## src/rtl/systolic_result_drain_if.sv

```systemverilog
// Result stream bundle between the systolic drain and its downstream consumer.
// Latency: none (wires only).
// Backpressure: out_ready from the slave stalls the master; the payload is held while stalled.
// Signals: out_valid/out_data/out_row/out_col/out_last (master -> slave), out_ready (slave -> master).
interface systolic_result_drain_if #(
  parameter int N     = 4,
  parameter int WIDTH = 16,
  parameter int IDXW  = $clog2(N)
) ();
  logic             out_valid;
  logic             out_ready;
  logic [WIDTH-1:0] out_data;
  logic [IDXW-1:0]  out_row;
  logic [IDXW-1:0]  out_col;
  logic             out_last;

  modport master (
    output out_valid, out_data, out_row, out_col, out_last,
    input  out_ready
  );

  modport slave (
    input  out_valid, out_data, out_row, out_col, out_last,
    output out_ready
  );
endinterface

```

## src/rtl/systolic_result_drain.sv

```systemverilog
// Snapshots all N*N accumulator outputs on start, then streams them row-major one word per handshake.
// Latency: element (0,0) is valid in the cycle after the capture edge; done pulses one cycle after the last handshake.
// Backpressure: out_ready low holds the presented word; all outputs are registered state, no ready-to-data path.
// Ports: clock/nreset; start + z_flat (capture side); out_if (result stream); acc_clear, busy, done, overrun (status).
module systolic_result_drain #(
  parameter int N     = 4,
  parameter int WIDTH = 16,
  parameter int IDXW  = $clog2(N)
) (
  input  logic                      clock,
  input  logic                      nreset,
  input  logic                      start,
  input  logic [N*N*WIDTH-1:0]      z_flat,
  systolic_result_drain_if.master   out_if,
  output logic                      acc_clear,
  output logic                      busy,
  output logic                      done,
  output logic                      overrun
);

  localparam int              AW   = $clog2(N*N);
  localparam logic [IDXW-1:0] LAST = IDXW'(N-1);

  typedef enum logic [1:0] {
    S_IDLE,
    S_STREAM,
    S_DONE
  } state_e;

  state_e           state_q, state_d;
  logic [IDXW-1:0]  row_q, row_d;
  logic [IDXW-1:0]  col_q, col_d;
  logic             overrun_q, overrun_d;
  logic             acc_clear_q, acc_clear_d;
  logic             capture;
  logic             streaming;
  logic             handshake;
  logic             at_last_col;
  logic             at_last;
  logic [AW-1:0]    rd_idx;
  logic [WIDTH-1:0] buf_q [N*N];

  assign streaming   = (state_q == S_STREAM);
  assign handshake   = streaming && out_if.out_ready;
  assign at_last_col = (col_q == LAST);
  assign at_last     = at_last_col && (row_q == LAST);
  assign rd_idx      = AW'(row_q) * AW'(N) + AW'(col_q);

  // Outputs are gated by the stream state so that IDLE/DONE (and reset) present all zeros.
  assign out_if.out_valid = streaming;
  assign out_if.out_data  = streaming ? buf_q[rd_idx] : '0;
  assign out_if.out_row   = streaming ? row_q : '0;
  assign out_if.out_col   = streaming ? col_q : '0;
  assign out_if.out_last  = streaming && at_last;
  assign busy             = streaming;
  assign done             = (state_q == S_DONE);
  assign overrun          = overrun_q;
  assign acc_clear        = acc_clear_q;

  always_comb begin
    state_d     = state_q;
    row_d       = row_q;
    col_d       = col_q;
    overrun_d   = overrun_q;
    acc_clear_d = 1'b0;
    capture     = 1'b0;
    case (state_q)
      S_IDLE: begin
        if (start) begin
          capture     = 1'b1;
          row_d       = '0;
          col_d       = '0;
          overrun_d   = 1'b0;
          acc_clear_d = 1'b1;
          state_d     = S_STREAM;
        end
      end
      S_STREAM: begin
        // A start here cannot be honoured without corrupting the snapshot; flag it instead.
        if (start) begin
          overrun_d = 1'b1;
        end
        if (handshake) begin
          if (at_last) begin
            row_d   = '0;
            col_d   = '0;
            state_d = S_DONE;
          end else if (at_last_col) begin
            col_d = '0;
            row_d = row_q + IDXW'(1);
          end else begin
            col_d = col_q + IDXW'(1);
          end
        end
      end
      S_DONE: begin
        // start is deliberately not sampled here; a held start is taken on the next IDLE cycle.
        state_d = S_IDLE;
      end
      default: begin
        state_d = S_IDLE;
      end
    endcase
  end

  always_ff @(posedge clock or negedge nreset) begin
    if (!nreset) begin
      state_q     <= S_IDLE;
      row_q       <= '0;
      col_q       <= '0;
      overrun_q   <= 1'b0;
      acc_clear_q <= 1'b0;
    end else begin
      state_q     <= state_d;
      row_q       <= row_d;
      col_q       <= col_d;
      overrun_q   <= overrun_d;
      acc_clear_q <= acc_clear_d;
    end
  end

  // Snapshot buffer: contents are only meaningful after a capture, so it carries no reset.
  always_ff @(posedge clock) begin
    if (capture) begin
      for (int i = 0; i < N*N; i++) begin
        buf_q[i] <= z_flat[i*WIDTH +: WIDTH];
      end
    end
  end

endmodule
```

## src/flat_wrapper.sv

```systemverilog
// flat-port wrapper written by rule: the top's interface ports become plain ports
module systolic_result_drain_flat 
#(
  parameter int N     = 4,
  parameter int WIDTH = 16,
  parameter int IDXW  = $clog2(N)
)
  (clock, nreset, start, z_flat, acc_clear, busy, done, overrun, out_if_out_valid, out_if_out_data, out_if_out_row, out_if_out_col, out_if_out_last, out_if_out_ready);
  systolic_result_drain_if #(.N(N), .WIDTH(WIDTH), .IDXW(IDXW)) out_if_i ();
  input  logic clock;
  input  logic nreset;
  input  logic start;
  input  logic [N*N*WIDTH-1:0] z_flat;
  output logic acc_clear;
  output logic busy;
  output logic done;
  output logic overrun;
  output wire logic [$bits(out_if_i.out_valid)-1:0] out_if_out_valid;
  output wire logic [$bits(out_if_i.out_data)-1:0] out_if_out_data;
  output wire logic [$bits(out_if_i.out_row)-1:0] out_if_out_row;
  output wire logic [$bits(out_if_i.out_col)-1:0] out_if_out_col;
  output wire logic [$bits(out_if_i.out_last)-1:0] out_if_out_last;
  input wire logic [$bits(out_if_i.out_ready)-1:0] out_if_out_ready;
  assign out_if_out_valid = out_if_i.out_valid;
  assign out_if_out_data = out_if_i.out_data;
  assign out_if_out_row = out_if_i.out_row;
  assign out_if_out_col = out_if_i.out_col;
  assign out_if_out_last = out_if_i.out_last;
  assign out_if_i.out_ready = out_if_out_ready;
  systolic_result_drain #(.N(N), .WIDTH(WIDTH), .IDXW(IDXW)) u_core (.clock(clock), .nreset(nreset), .start(start), .z_flat(z_flat), .out_if(out_if_i), .acc_clear(acc_clear), .busy(busy), .done(done), .overrun(overrun));
endmodule
```

## config.mk

```make
export PLATFORM = ihp-sg13g2
export DESIGN_NAME = systolic_result_drain_flat
export DESIGN_NICKNAME = d
export VERILOG_FILES = /design/src/rtl/systolic_result_drain_if.sv /design/src/rtl/systolic_result_drain.sv /design/src/flat_wrapper.sv
export SDC_FILE = /design/constraint.sdc
export NUM_CORES = 1
export LEC_CHECK = 0
export ABC_AREA = 1
export BUFFER_PORTS_ARGS = -buffer_cell sg13g2_buf_2
export CAP_MARGIN = 30
export CORE_MARGIN = 24
export CORE_UTILIZATION = 60
export CTS_BUF_LIST = sg13g2_buf_8
export DETAILED_ROUTE_END_ITERATION = 8
export PLACE_DENSITY = 0.86
export SLEW_MARGIN = 40
export SYNTH_ARGS = -nofsm -noshare
export SYNTH_HDL_FRONTEND = slang
export SYNTH_SLANG_ARGS = --single-unit
```

## constraint.sdc

```tcl
create_clock -name clock -period 2.3 [get_ports clock]
set_input_delay 0.46 -clock clock [delete_from_list [all_inputs] [get_ports clock]]
set_output_delay 0.46 -clock clock [all_outputs]
set_load 0.05 [all_outputs]
```

==> summary.md, run 1 <==
| Metric | Value |
|---|---|
| Number of setup violations in the final report | `0` |
| Hold path depth | `2` |
| Pwr per Cell Area | `671 mW/mm²` |
| Remaining antenna violation count | `0` |
| Overall fraction of global-route tracks in use | `11.6%` |
| Maximum number of buffers from clock root to sink | `3` |
| Combinational Power Share | `33.8%` |
| Data required time at the worst endpoint | `1840 ps` |
| Post-synthesis cell area | `0.0242 mm²` |
| Number of distinct library cells after synthesis | `28` |
| Result of the run | `finished clean` |
| Count of routing violations after the opening detailed-route iteration | `511` |
| Starting density of the core | `61.4%` |
| Avg Cell Area, Syn | `20.0 µm²` |
| Number of input and output port buffers inserted | `285` |
| Clock sinks | `264` |
| Element type at the critical path start | `register` |
| Class of the tightest hold or removal check | `reg -> reg` |
| Gp weighted congestion | `0.576` |
| Crit path from | `u_core.col_q[1]$_DFFE_PN0P_` |
| Number of maximum-capacitance constraint violations | `0` |
| Slew at the pin closest to its max-slew limit | `299 ps` |
| Clock transition time at the flip-flop clock pins of the worst setup and hold paths | `40 ps` |
| Reg power frac | `52.2%` |
| Part of the cycle the worst path needs | `93.5%` |
| Diode insertion count for antenna repair | `0` |
| Post-route standard cell area excluding fillers | `0.0291 mm²` |
| Core Region | `0.0394 mm²` |
| N_taps | `0` |
| Die extent in y | `249 µm` |
| Pin count of the biggest net entering global routing | `9` |
| Placement-stage cell area | `0.0278 mm²` |
| Most used flip-flop cell after synthesis | `dfrbpq_1` |
| Via-to-Cell Ratio | `5.37` |
| Pins over their slew limit | `0` |
| Worst Clk Skew | `9.76 ps` |
| Worst skew pair latency | `290 ps` |
| Routed WL per cell | `30.0 µm` |
| Worst hold start | `u_core.overrun$_DFFE_PN0P_` |
| Number of cells on the worst reg-to-reg path | `8` |
| Number of search-and-repair iterations in the first detailed-routing pass | `4` |
| Yosys warning count | `1` |
| Wire length of the first global-routing pass | `80.7 mm` |
| Gr ovfl total | `0` |
| Achievable frequency | `465 MHz` |
| Total power draw | `19500 µW` |
| Startpoint-to-endpoint class of the critical path | `reg -> out` |
| Signal arrival time at the worst endpoint | `1690 ps` |
| Power spent charging and discharging nets | `5570 µW` |
| Post-layout min period | `2150 ps` |
| Max-fanout violation count | `0` |
| Share of total power in the clock network | `14.1%` |
| Detailed Place HPWL | `45.5 mm` |
| Gate Count Post-Synth | `1211` |
| Final #Nets | `2104` |
| Total wire length after detailed routing | `55.5 mm` |
| Critical register-to-register path startpoint | `u_core.state_q[1]$_DFFE_PN0P_` |
| Crit-path max FO | `8` |
| Proportion of total power due to net switching | `28.6%` |
| Top-level port count | `286` |
| Die area | `0.0620 mm²` |
| Pre-CTS setup slack | `332 ps` |
| Crit path capture type | `output port` |
| Relative max-transition margin | `88.1%` |
| Remaining DRCs | `0` |
| # H-tree levels | `3` |
| Clock Root Buffer | `buf_8` |
| Number of buffers created by CTS | `42` |
| Minimum setup slack in the final design | `148 ps` |
| Clock tree from TritonCTS | `done` |
| Fraction of final layout cells with drive strength greater than 1 | `22.9%` |
| Initial antenna violation count | `0` |
| Fraction of the yosys area taken by sequential cells | `53.4%` |
| Layout-stage area growth over the synthesis result | `20.1%` |
| Pint | `13900 µW` |
| Die extent in x | `249 µm` |
| Num rows | `52` |
| Worst ir drop on vdd | `31.2 mV` |
| Number of global-route vias before repair | `10609` |
| Seq cells post-synth | `264` |
| Static leakage power | `0.842 µW` |
| Count of vias placed by the detailed router | `9934` |
| Number of hold violations in the final report | `0` |
==> power groups by stage <==
stage / clock network, µW / logic, µW / registers, µW
after floorplan: 0 / 5610 / 9850
after global placement: 0 / 6330 / 10200
after detailed placement: 0 / 6470 / 10200
after CTS: 2750 / 6530 / 10200
after global routing: 2930 / 7170 / 10300
final: 2750 / 6590 / 10200
==> worst paths after layout <==
check | endpoint | slack, ps
hold / removal | u_core.overrun$_DFFE_PN0P_ | 300
setup / recovery | out_if_out_data[12] | 150
setup reg to reg | u_core.buf_q[14][8]$_DFFE_PP_ | 800
min in group asynchronous | u_core.row_q[1]$_DFFE_PN0P_ | 450
max in group asynchronous | u_core.row_q[0]$_DFFE_PN0P_ | 1820
hold reg to reg | u_core.overrun$_DFFE_PN0P_ | 300
==> layout make-up <==
cell class | instances | area (µm²)
tie | 256 | 1860
inverter | 47 | 316
multi-input combinational | 820 | 9160
fill | 1744 | 10400
timing repair buffer | 413 | 3650
sequential | 264 | 12900
clock buffer | 49 | 1160
==> sequential cells by signal (all words and copies together), names as in the netlist <==
register,cells
u_core.row_q,2
u_core.state_q,2
u_core.col_q,2
u_core.buf_q,256
u_core.acc_clear,1
u_core.overrun,1
==> layer usage <==
metal | up-vias | GRT usage (%) | wire, µm
Metal1 | 5235 | - | -
Metal2 | 4489 | 28.6 | 29000
Metal3 | 210 | 18.8 | 24900
Metal4 | 0 | 0 | 1640
Metal5 | - | 0 | 0
==> layout by cell type, fill, tap and decap left out, types with 9 or more instances in the layout <==
| cell | count |
|---|---|
| a22oi_1 | 13 |
| nor2_2 | 21 |
| tiehi | 256 |
| a21oi_2 | 14 |
| inv_1 | 37 |
| nor2b_1 | 10 |
| nand2_1 | 230 |
| dfrbpq_1 | 263 |
| o21ai_1 | 39 |
| buf_1 | 107 |
| mux2_1 | 224 |
| buf_2 | 299 |
| buf_8 | 55 |
| a21oi_1 | 21 |
| nand2_2 | 9 |
| nand3_1 | 84 |
| nor2b_2 | 12 |
| nor2_1 | 52 |
| nand2b_1 | 84 |
==> metrics by stage <==
| step | hold slack, ps | util [%] | cells | TNS (ps) |
|---|---|---|---|---|
| floorplan | 279 | - | 1466 | 0 |
| global placement | 281 | 70.6 | 1795 | 0 |
| detailed placement | 289 | 70.6 | 1795 | 0 |
| CTS | 298 | 73.5 | 1844 | 0 |
| global route | 300 | 73.7 | 1849 | -2.60 |
| finish | 299 | 73.7 | 1849 | 0 |
==> logic make-up after synthesis <==
kind of cell	synth area share [%]
AOI/OAI and AO/OA	3.67
buffers and inverters	8.72
DFF	53.4
muxes	16.8
other	0.0300
and+or+nand+nor	17.4
==> repair_timing <==
action | 4_1_cts | 5_1_grt
resized for setup | 0 | 1
setup endpoints to repair | 0 | 14
hold buffers | 0 | 0
setup buffers | 0 | 5
==> cell usage after synthesis (10+ instances only) <==
| library cell | n | share of area, % |
|---|---|---|
| a21oi_1 | 21 | 0.79 |
| a21oi_2 | 14 | 0.84 |
| a22oi_1 | 13 | 0.58 |
| buf_4 | 11 | 0.66 |
| buf_8 | 48 | 4.7 |
| dfrbpq_1 | 264 | 53 |
| inv_1 | 37 | 0.83 |
| mux2_1 | 224 | 17 |
| nand2_1 | 230 | 6.9 |
| nand2b_1 | 84 | 3.1 |
| nand3_1 | 84 | 3.1 |
| nor2_1 | 52 | 1.6 |
| nor2_2 | 21 | 0.94 |
| nor2b_1 | 10 | 0.37 |
| nor2b_2 | 12 | 0.63 |
| o21ai_1 | 39 | 1.5 |
==> worst max-delay path, cell delays in order (launching register included) <==
cell and delay, ps:
dfrbpq_1 270, nand2_2 100, buf_8 100, inv_16 30, buf_2 110, buf_1 200
nand2_1 80, nand3_1 60, nand2_1 50, nand2_1 70, nor2_1 50, nor2_1 90
buf_2 180
(Power assumes the default switching activity.)
==> run 2, diff against run 1 <==
--- a/config.mk
+++ b/config.mk
@@ -13,6 +13,7 @@
 export CTS_BUF_LIST = sg13g2_buf_8
 export DETAILED_ROUTE_END_ITERATION = 8
 export PLACE_DENSITY = 0.86
+export REMOVE_ABC_BUFFERS = 1
 export SLEW_MARGIN = 40
 export SYNTH_ARGS = -nofsm -noshare
 export SYNTH_HDL_FRONTEND = slang
==> summary.md, run 2 (synthesized netlist as in run 1, its figures left out) <==
| Metric | Value |
|---|---|
| Data required time at the worst endpoint | `1840 ps (about the same)` |
| Clock transition time at the flip-flop clock pins of the worst setup and hold paths | `30 ps (about the same)` |
| Signal arrival time at the worst endpoint | `1720 ps (+30 ps)` |
| Fill cell count | `1712 (-1.8%)` |
| Number of search-and-repair iterations in the first detailed-routing pass | `4 (unchanged)` |
| Layout-stage area growth over the synthesis result | `19.7%` |
| Worst ir drop on vdd | `13.7 mV (-56%)` |
| Count of vias placed by the detailed router | `9848 (-0.87%)` |
| Clock tree from TritonCTS | `done` |
| # H-tree levels | `3 (unchanged)` |
| Number of cells on the worst reg-to-reg path | `8 (unchanged)` |
| Die extent in y | `249 µm (unchanged)` |
| Worst skew pair latency | `280 ps (about the same)` |
| Commonest non-fill, non-tap cell in the layout | `buf_2` |
| Routed Metal4 length | `1.60 mm (-2.1%)` |
| Fin Setup TNS | `0 ps (unchanged)` |
| Achievable frequency | `459 MHz (-1.3%)` |
| Gr ovfl total | `0 (unchanged)` |
| Slew at the pin closest to its max-slew limit | `323 ps (+23.7 ps)` |
| Number of maximum-capacitance constraint violations | `0 (unchanged)` |
| Detailed Place HPWL | `42.2 mm (-7.2%)` |
| Remaining antenna violation count | `0 (unchanged)` |
| Diode insertion count for antenna repair | `0 (unchanged)` |
| Num rows | `52 (unchanged)` |
| Maximum number of buffers from clock root to sink | `3 (unchanged)` |
| Die area | `0.0620 mm² (unchanged)` |
| Register name with the most flops | `u_core.buf_q` |
| Post-layout min period | `2180 ps (+29.2 ps)` |
| Wire length of the first global-routing pass | `76.4 mm (-5.3%)` |
| Worst min-delay path endpoint | `u_core.overrun$_DFFE_PN0P_` |
| Remaining DRCs | `0 (unchanged)` |
| Pre-CTS setup slack | `336 ps (+4.57 ps)` |
| Pin count of the biggest net entering global routing | `9 (unchanged)` |
| Overall fraction of global-route tracks in use | `10.9% (-0.73 points)` |
| Clock Root Buffer | `buf_8` |
| Crit path capture type | `output port` |
| Hold path depth | `2 (unchanged)` |
| Element type at the critical path start | `register` |
| Total power draw | `19300 µW (-1.1%)` |
| Top-level port count | `286 (unchanged)` |
| Result of the run | `finished clean` |
| Core Region | `0.0394 mm² (unchanged)` |
| Number of buffers created by CTS | `42 (unchanged)` |
| Wire length on Metal2 | `27.0 mm (-6.9%)` |
| Metal3 routed wirelength | `23.6 mm (-5.3%)` |
| Static leakage power | `0.853 µW (+1.3%)` |
| Total wire length after detailed routing | `52.2 mm (-6.0%)` |
| N_taps | `0 (unchanged)` |
| Number of global-route vias before repair | `10469 (-1.3%)` |
| Pins over their slew limit | `0 (unchanged)` |
| Pwr per Cell Area | `666 mW/mm² (-0.80%)` |
| Critical register-to-register path startpoint | `u_core.state_q[1]$_DFFE_PN0P_` |
| Max-fanout violation count | `0 (unchanged)` |
| Initial antenna violation count | `0 (unchanged)` |
| Worst hold start | `u_core.overrun$_DFFE_PN0P_` |
| Number of input and output port buffers inserted | `285 (unchanged)` |
| Crit-path max FO | `8 (unchanged)` |
| Starting density of the core | `61.4% (unchanged)` |
| Final #Nets | `2098 (-0.29%)` |
| Clock sinks | `264 (unchanged)` |
| Via-to-Cell Ratio | `5.34 (-0.54%)` |
| Gp weighted congestion | `0.567 (-1.5%)` |
| Startpoint-to-endpoint class of the critical path | `reg -> out` |
| Number of hold violations in the final report | `0 (unchanged)` |
| Number of setup violations in the final report | `0 (unchanged)` |
| Worst reg2reg setup slack | `710 ps (-90 ps)` |
| Most frequent cells in the layout | `303 x buf_2, 263 x dfrbpq_1, 256 x tiehi, 230 x nand2_1, 224 x mux2_1` |
| Minimum setup slack in the final design | `119 ps (-29.2 ps)` |
| Relative max-transition margin | `87.1% (-0.94 points)` |
| Crit Reg-Reg Endpoint | `u_core.buf_q[5][10]$_DFFE_PP_` |
| Hold bufs inserted after CTS | `0 (unchanged)` |
| Flip-flop count of the largest register after layout | `256 (unchanged)` |
| Worst Clk Skew | `4.77 ps (-4.99 ps)` |
| Fraction of final layout cells with drive strength greater than 1 | `23.0% (+0.13 points)` |
| Part of the cycle the worst path needs | `94.8% (+1.3 points)` |
| Class of the tightest hold or removal check | `reg -> reg` |
| Die extent in x | `249 µm (unchanged)` |
| Routed WL per cell | `28.3 µm (-5.7%)` |
| Count of routing violations after the opening detailed-route iteration | `518 (+1.4%)` |
run 2: layout make-up:
class | instances | area, µm² | share of cell area [%]
Sequential cell | 264 | 12900 | 44.6
Clock buffer | 49 | 1160 | 3.99
Multi-Input combinational cell | 820 | 9160 | 31.6
Inverter | 47 | 316 | 1.09
Tie cell | 256 | 1860 | 6.41
Timing Repair Buffer | 407 | 3550 | 12.3
run 2: worst max-delay path by stage:
stage / from / end / cells past startpoint
floorplan: start / u_core.acc_clear$_DFF_PN0_ / 2
global placement: u_core.col_q[0]$_DFFE_PN0P_ / out_if_out_data[8] / 12
detailed placement: u_core.col_q[0]$_DFFE_PN0P_ / out_if_out_data[9] / 11
CTS: u_core.col_q[0]$_DFFE_PN0P_ / out_if_out_data[12] / 11
global route: u_core.row_q[0]$_DFFE_PN0P_ / out_if_out_data[13] / 6
finish: u_core.row_q[0]$_DFFE_PN0P_ / out_if_out_data[13] / 6
run 2: per-layer routing:
metal	track usage, %	vias up	share of wire, %
Metal5	0	-	0.10
Metal4	0.399	6	3.1
Metal3	17.8	219	45
Metal2	26.1	4387	52
Metal1	-	5236	-
run 2: stage by stage:
step	hold slack (ps)	utilization [%]	instance area, µm²	instances
3_5_place_dp	290	70.4	27800	1790
3_3_place_gp	281	70.4	27700	1788
5_1_grt	310	73.5	29000	1843
6_report	293	73.5	29000	1843
4_1_cts	299	73.3	28900	1839
2_1_floorplan	279	-	24300	1387
run 2: report_power, final:
group / internal, µW / switching [µW]
Sequential: 9320 / 822
Clock: 1570 / 1160
Combinational: 3010 / 3400
Total: 13900 / 5390
run 2: critical path: stages (launching register included):
cell and delay, ps:
dfrbpq_1 260, buf_1 140, nor2_2 250, buf_1 310, a21oi_1 140, a21oi_1 150
buf_2 190
run 2: repair_timing:
item	in CTS	in global routing
endpoints found under the setup margin	0	13
setup buffers	0	4
gates resized for setup	0	7
==> run 3, diff against run 2 <==
--- a/config.mk
+++ b/config.mk
@@ -5,15 +5,17 @@
 export SDC_FILE = /design/constraint.sdc
 export NUM_CORES = 1
 export LEC_CHECK = 0
-export ABC_AREA = 1
+export ABC_AREA = 0
 export BUFFER_PORTS_ARGS = -buffer_cell sg13g2_buf_2
 export CAP_MARGIN = 30
 export CORE_MARGIN = 24
 export CORE_UTILIZATION = 60
 export CTS_BUF_LIST = sg13g2_buf_8
 export DETAILED_ROUTE_END_ITERATION = 8
-export PLACE_DENSITY = 0.86
+export GPL_TIMING_DRIVEN = 0
+export PLACE_DENSITY = 0.87
 export REMOVE_ABC_BUFFERS = 1
+export SKIP_LAST_GASP = 1
 export SLEW_MARGIN = 40
 export SYNTH_ARGS = -nofsm -noshare
 export SYNTH_HDL_FRONTEND = slang
==> summary.md, run 3 <==
| Metric | Value |
|---|---|
| Signal arrival time at the worst endpoint | `1730 ps (about the same)` |
| Avg Cell Area, Syn | `29.6 µm² (+48%)` |
| Gr ovfl total | `0 (unchanged)` |
| Class of the tightest hold or removal check | `reg -> reg` |
| Initial antenna violation count | `0 (unchanged)` |
| Startpoint-to-endpoint class of the critical path | `reg -> out` |
| Fraction of final layout cells with drive strength greater than 1 | `27.3% (+4.3 points)` |
| Critical register-to-register path startpoint | `u_core.state_q[1]$_DFFE_PN0P_` |
| Clock sinks | `264 (unchanged)` |
| Fraction of the yosys area taken by sequential cells | `58.3% (+4.9 points)` |
| Element type at the critical path start | `register` |
| Metal3 routed wirelength | `19.7 mm (-16%)` |
| Worst ir drop on vdd | `15.7 mV (+14%)` |
| Result of the run | `finished clean` |
| Setup repair after global routing missed its margin | `true` |
| Yosys warning count | `1 (unchanged)` |
| Cell at the slowest stage of the critical path | `dfrbpq_1` |
| Die extent in x | `240 µm (-3.5%)` |
| Share of total power in the clock network | `14.1% (about the same)` |
| Most used standard cell by instance count after synthesis | `dfrbpq_1` |
| Slew at the pin closest to its max-slew limit | `335 ps (+12.5 ps)` |
| Diode insertion count for antenna repair | `0 (unchanged)` |
| Hold path depth | `2 (unchanged)` |
| Number of input and output port buffers inserted | `285 (unchanged)` |
| Data required time at the worst endpoint | `1840 ps (about the same)` |
| Count of vias placed by the detailed router | `7690 (-22%)` |
| Worst skew pair latency | `280 ps (about the same)` |
| Top cell type by total area after synthesis | `dfrbpq_1` |
| Most frequent cells in the layout | `294 x buf_2, 263 x dfrbpq_1, 259 x mux2_1, 256 x tiehi, 62 x mux4_1` |
| Count of routing violations after the opening detailed-route iteration | `406 (-22%)` |
| Overall fraction of global-route tracks in use | `10.5% (-0.41 points)` |
| Via-to-Cell Ratio | `5.63 (+5.4%)` |
| Pre-CTS setup slack | `-452 ps (-788 ps)` |
| Reg power frac | `52.8% (+0.2 points)` |
| Crit Reg-Reg Endpoint | `u_core.buf_q[5][3]$_DFFE_PP_` |
| Relative max-transition margin | `86.6% (-0.50 points)` |
| Worst Clk Skew | `10.8 ps (+6.03 ps)` |
| Wire length on Metal2 | `25.5 mm (-5.3%)` |
| Top layer used by detailed routing | `Metal4` |
| # H-tree levels | `3 (unchanged)` |
| Core Region | `0.0363 mm² (-8.0%)` |
| Proportion of total power due to net switching | `24.8% (-3.1 points)` |
| Routed WL per cell | `34.3 µm (+21%)` |
| Crit-path max FO | `8 (unchanged)` |
| Detailed Place HPWL | `37.6 mm (-11%)` |
| Pwr per Cell Area | `700 mW/mm² (+5.2%)` |
| Top-level port count | `286 (unchanged)` |
| Number of cells on the worst reg-to-reg path | `9 (+1)` |
| Commonest non-fill, non-tap cell in the layout | `buf_2` |
| Number of global-route vias before repair | `8384 (-20%)` |
| Clock transition time at the flip-flop clock pins of the worst setup and hold paths | `40 ps (about the same)` |
| Worst min-delay path endpoint | `u_core.overrun$_DFFE_PN0P_` |
| Fraction of post-synthesis cell area in the top cell type by area | `58.3% (+4.9 points)` |
| Most used flip-flop cell after synthesis | `dfrbpq_1` |
| Number of hold violations in the final report | `0 (unchanged)` |
| Static leakage power | `0.770 µW (-9.8%)` |
| Remaining DRCs | `0 (unchanged)` |
| Achievable frequency | `457 MHz (-0.27%)` |
| Die area | `0.0577 mm² (-6.8%)` |
| Clock tree from TritonCTS | `done` |
| Final #Nets | `1621 (-23%)` |
| Crit path capture type | `output port` |
| Pint | `14400 µW (+3.8%)` |
| Maximum number of buffers from clock root to sink | `3 (unchanged)` |
| Part of the cycle the worst path needs | `95.1% (+0.26 points)` |
| Post-route standard cell area excluding fillers | `0.0274 mm² (-5.4%)` |
| Combinational Power Share | `33.1% (-0.2 points)` |
| Minimum setup slack in the final design | `113 ps (-6.02 ps)` |
| Seq cells post-synth | `264 (unchanged)` |
| Worst hold start | `u_core.overrun$_DFFE_PN0P_` |
| Total wire length after detailed routing | `46.8 mm (-10%)` |
| Wire length of the first global-routing pass | `67.1 mm (-12%)` |
| N_taps | `0 (unchanged)` |
| Delay contributed by the slowest stage of the critical path | `260 ps (-50 ps)` |
| Placement-stage cell area | `0.0260 mm² (-6.2%)` |
| Number of search-and-repair iterations in the first detailed-routing pass | `5 (+1)` |
| Post-synthesis cell area | `0.0222 mm² (-8.5%)` |
| Register name with the most flops | `u_core.buf_q` |
| Starting density of the core | `61.1% (-0.31 points)` |
| Pins over their slew limit | `0 (unchanged)` |
| Power spent charging and discharging nets | `4770 µW (-11%)` |
| Pin count of the biggest net entering global routing | `9 (unchanged)` |
| Fill cell count | `1386 (-19%)` |
| Most frequent cells after synthesis | `264 x dfrbpq_1, 259 x mux2_1, 62 x mux4_1` |
| Post-layout min period | `2190 ps (+6.02 ps)` |
| Number of setup violations in the final report | `0 (unchanged)` |
| Worst reg2reg setup slack | `440 ps (-270 ps)` |
| Die extent in y | `240 µm (-3.5%)` |
| Chain of cells forming the critical path | `buf_8, buf_2, buf_2, inv_1, nor3_2, buf_8, buf_4, a22oi_1, nand2_1, buf_2` |
| Fin util | `75.6% (+2.1 points)` |
| Max-fanout violation count | `0 (unchanged)` |
| Remaining antenna violation count | `0 (unchanged)` |
| Clock Root Buffer | `buf_8` |
| Number of maximum-capacitance constraint violations | `0 (unchanged)` |
| Number of buffers created by CTS | `42 (unchanged)` |
| Most common cell on crit path | `buf_2` |
| Number of distinct library cells after synthesis | `30 (+7.1%)` |
| Num rows | `50 (-3.8%)` |
| Non-Filler Instances | `1366 (-26%)` |
| Fin Setup TNS | `0 ps (unchanged)` |
| Number of cells after detailed placement | `1316 (-26%)` |
| Flip-flop count of the largest register after layout | `256 (unchanged)` |
| Cell types occupying the most area after synthesis | `dfrbpq_1 58%, mux2_1 21%, mux4_1 11%, buf_8 4.4%, a22oi_1 1.6%` |
| Layout-stage area growth over the synthesis result | `23.7%` |
| Gp weighted congestion | `0.551 (-2.8%)` |
| Routed Metal4 length | `1.61 mm (+0.37%)` |
| Gate Count Post-Synth | `749 (-38%)` |
## run 3: repair_timing
item,4_1_cts,5_1_grt
pin swaps,0,3
setup buffers,0,3
setup endpoints to repair,18,16
hold buffers,0,0
gates resized for setup,32,22
## run 3: through the flow
stage	hold slack, ps	total power (µW)
after global routing	310	20000
after detailed placement	276	16400
after CTS	285	19100
after floorplan	300	15900
after global placement	272	17600
final	286	19200
## run 3: area by class of cell
cell class                 instances  area, µm²  share of cell area (%)
timing repair buffer             370       3420                    12.5
tie                              256       1860                    6.78
sequential                       264      12900                    47.2
clock buffer                      49       1160                    4.22
multi-input combinational        420       8010                    29.2
inverter                           7       45.4                   0.165
## run 3: cell families after synthesis
kind of cell,Yosys count,share of synthesized area [%]
AO/OA/AOI/OAI,43,2.04
buffers and inverters,64,5.51
AND/OR/NAND/NOR,56,2.23
multiplexers,321,31.9
flip-flops,264,58.3
other,1,0.0327
## run 3: metal layers
metal	vias up	GRT usage [%]
Metal2	3491	26.5
Metal4	0	0.855
Metal1	4063	-
Metal3	136	15.7
Metal5	-	0
## run 3: critical path: cells and delay by family (launching register included)
kind,cells,cell delay (ps)
and+or+nand+nor,2,160
buffers and inverters,7,920
DFF,1,260
AOI/OAI and AO/OA,1,100
## run 3: how the worst max path moves through the flow
stage                                 from                      endpoint  cells past startpoint
2_1_floorplan                        start    u_core.acc_clear$_DFF_PN0_                      2
3_3_place_gp                         start  u_core.buf_q[2][4]$_DFFE_PP_                      4
3_5_place_dp   u_core.row_q[1]$_DFFE_PN0P_            out_if_out_data[9]                     10
4_1_cts        u_core.col_q[1]$_DFFE_PN0P_            out_if_out_data[8]                      9
5_1_grt        u_core.col_q[1]$_DFFE_PN0P_            out_if_out_data[8]                     10
6_report       u_core.col_q[1]$_DFFE_PN0P_            out_if_out_data[8]                     10
## run 3: power groups by stage
stage / clock [µW] / combinational [µW] / sequential [µW]
after floorplan: 0 / 5740 / 10200
after global placement: 0 / 7140 / 10500
after detailed placement: 0 / 6150 / 10200
after CTS: 2730 / 6250 / 10200
after global routing: 2900 / 6780 / 10300
final: 2710 / 6350 / 10100
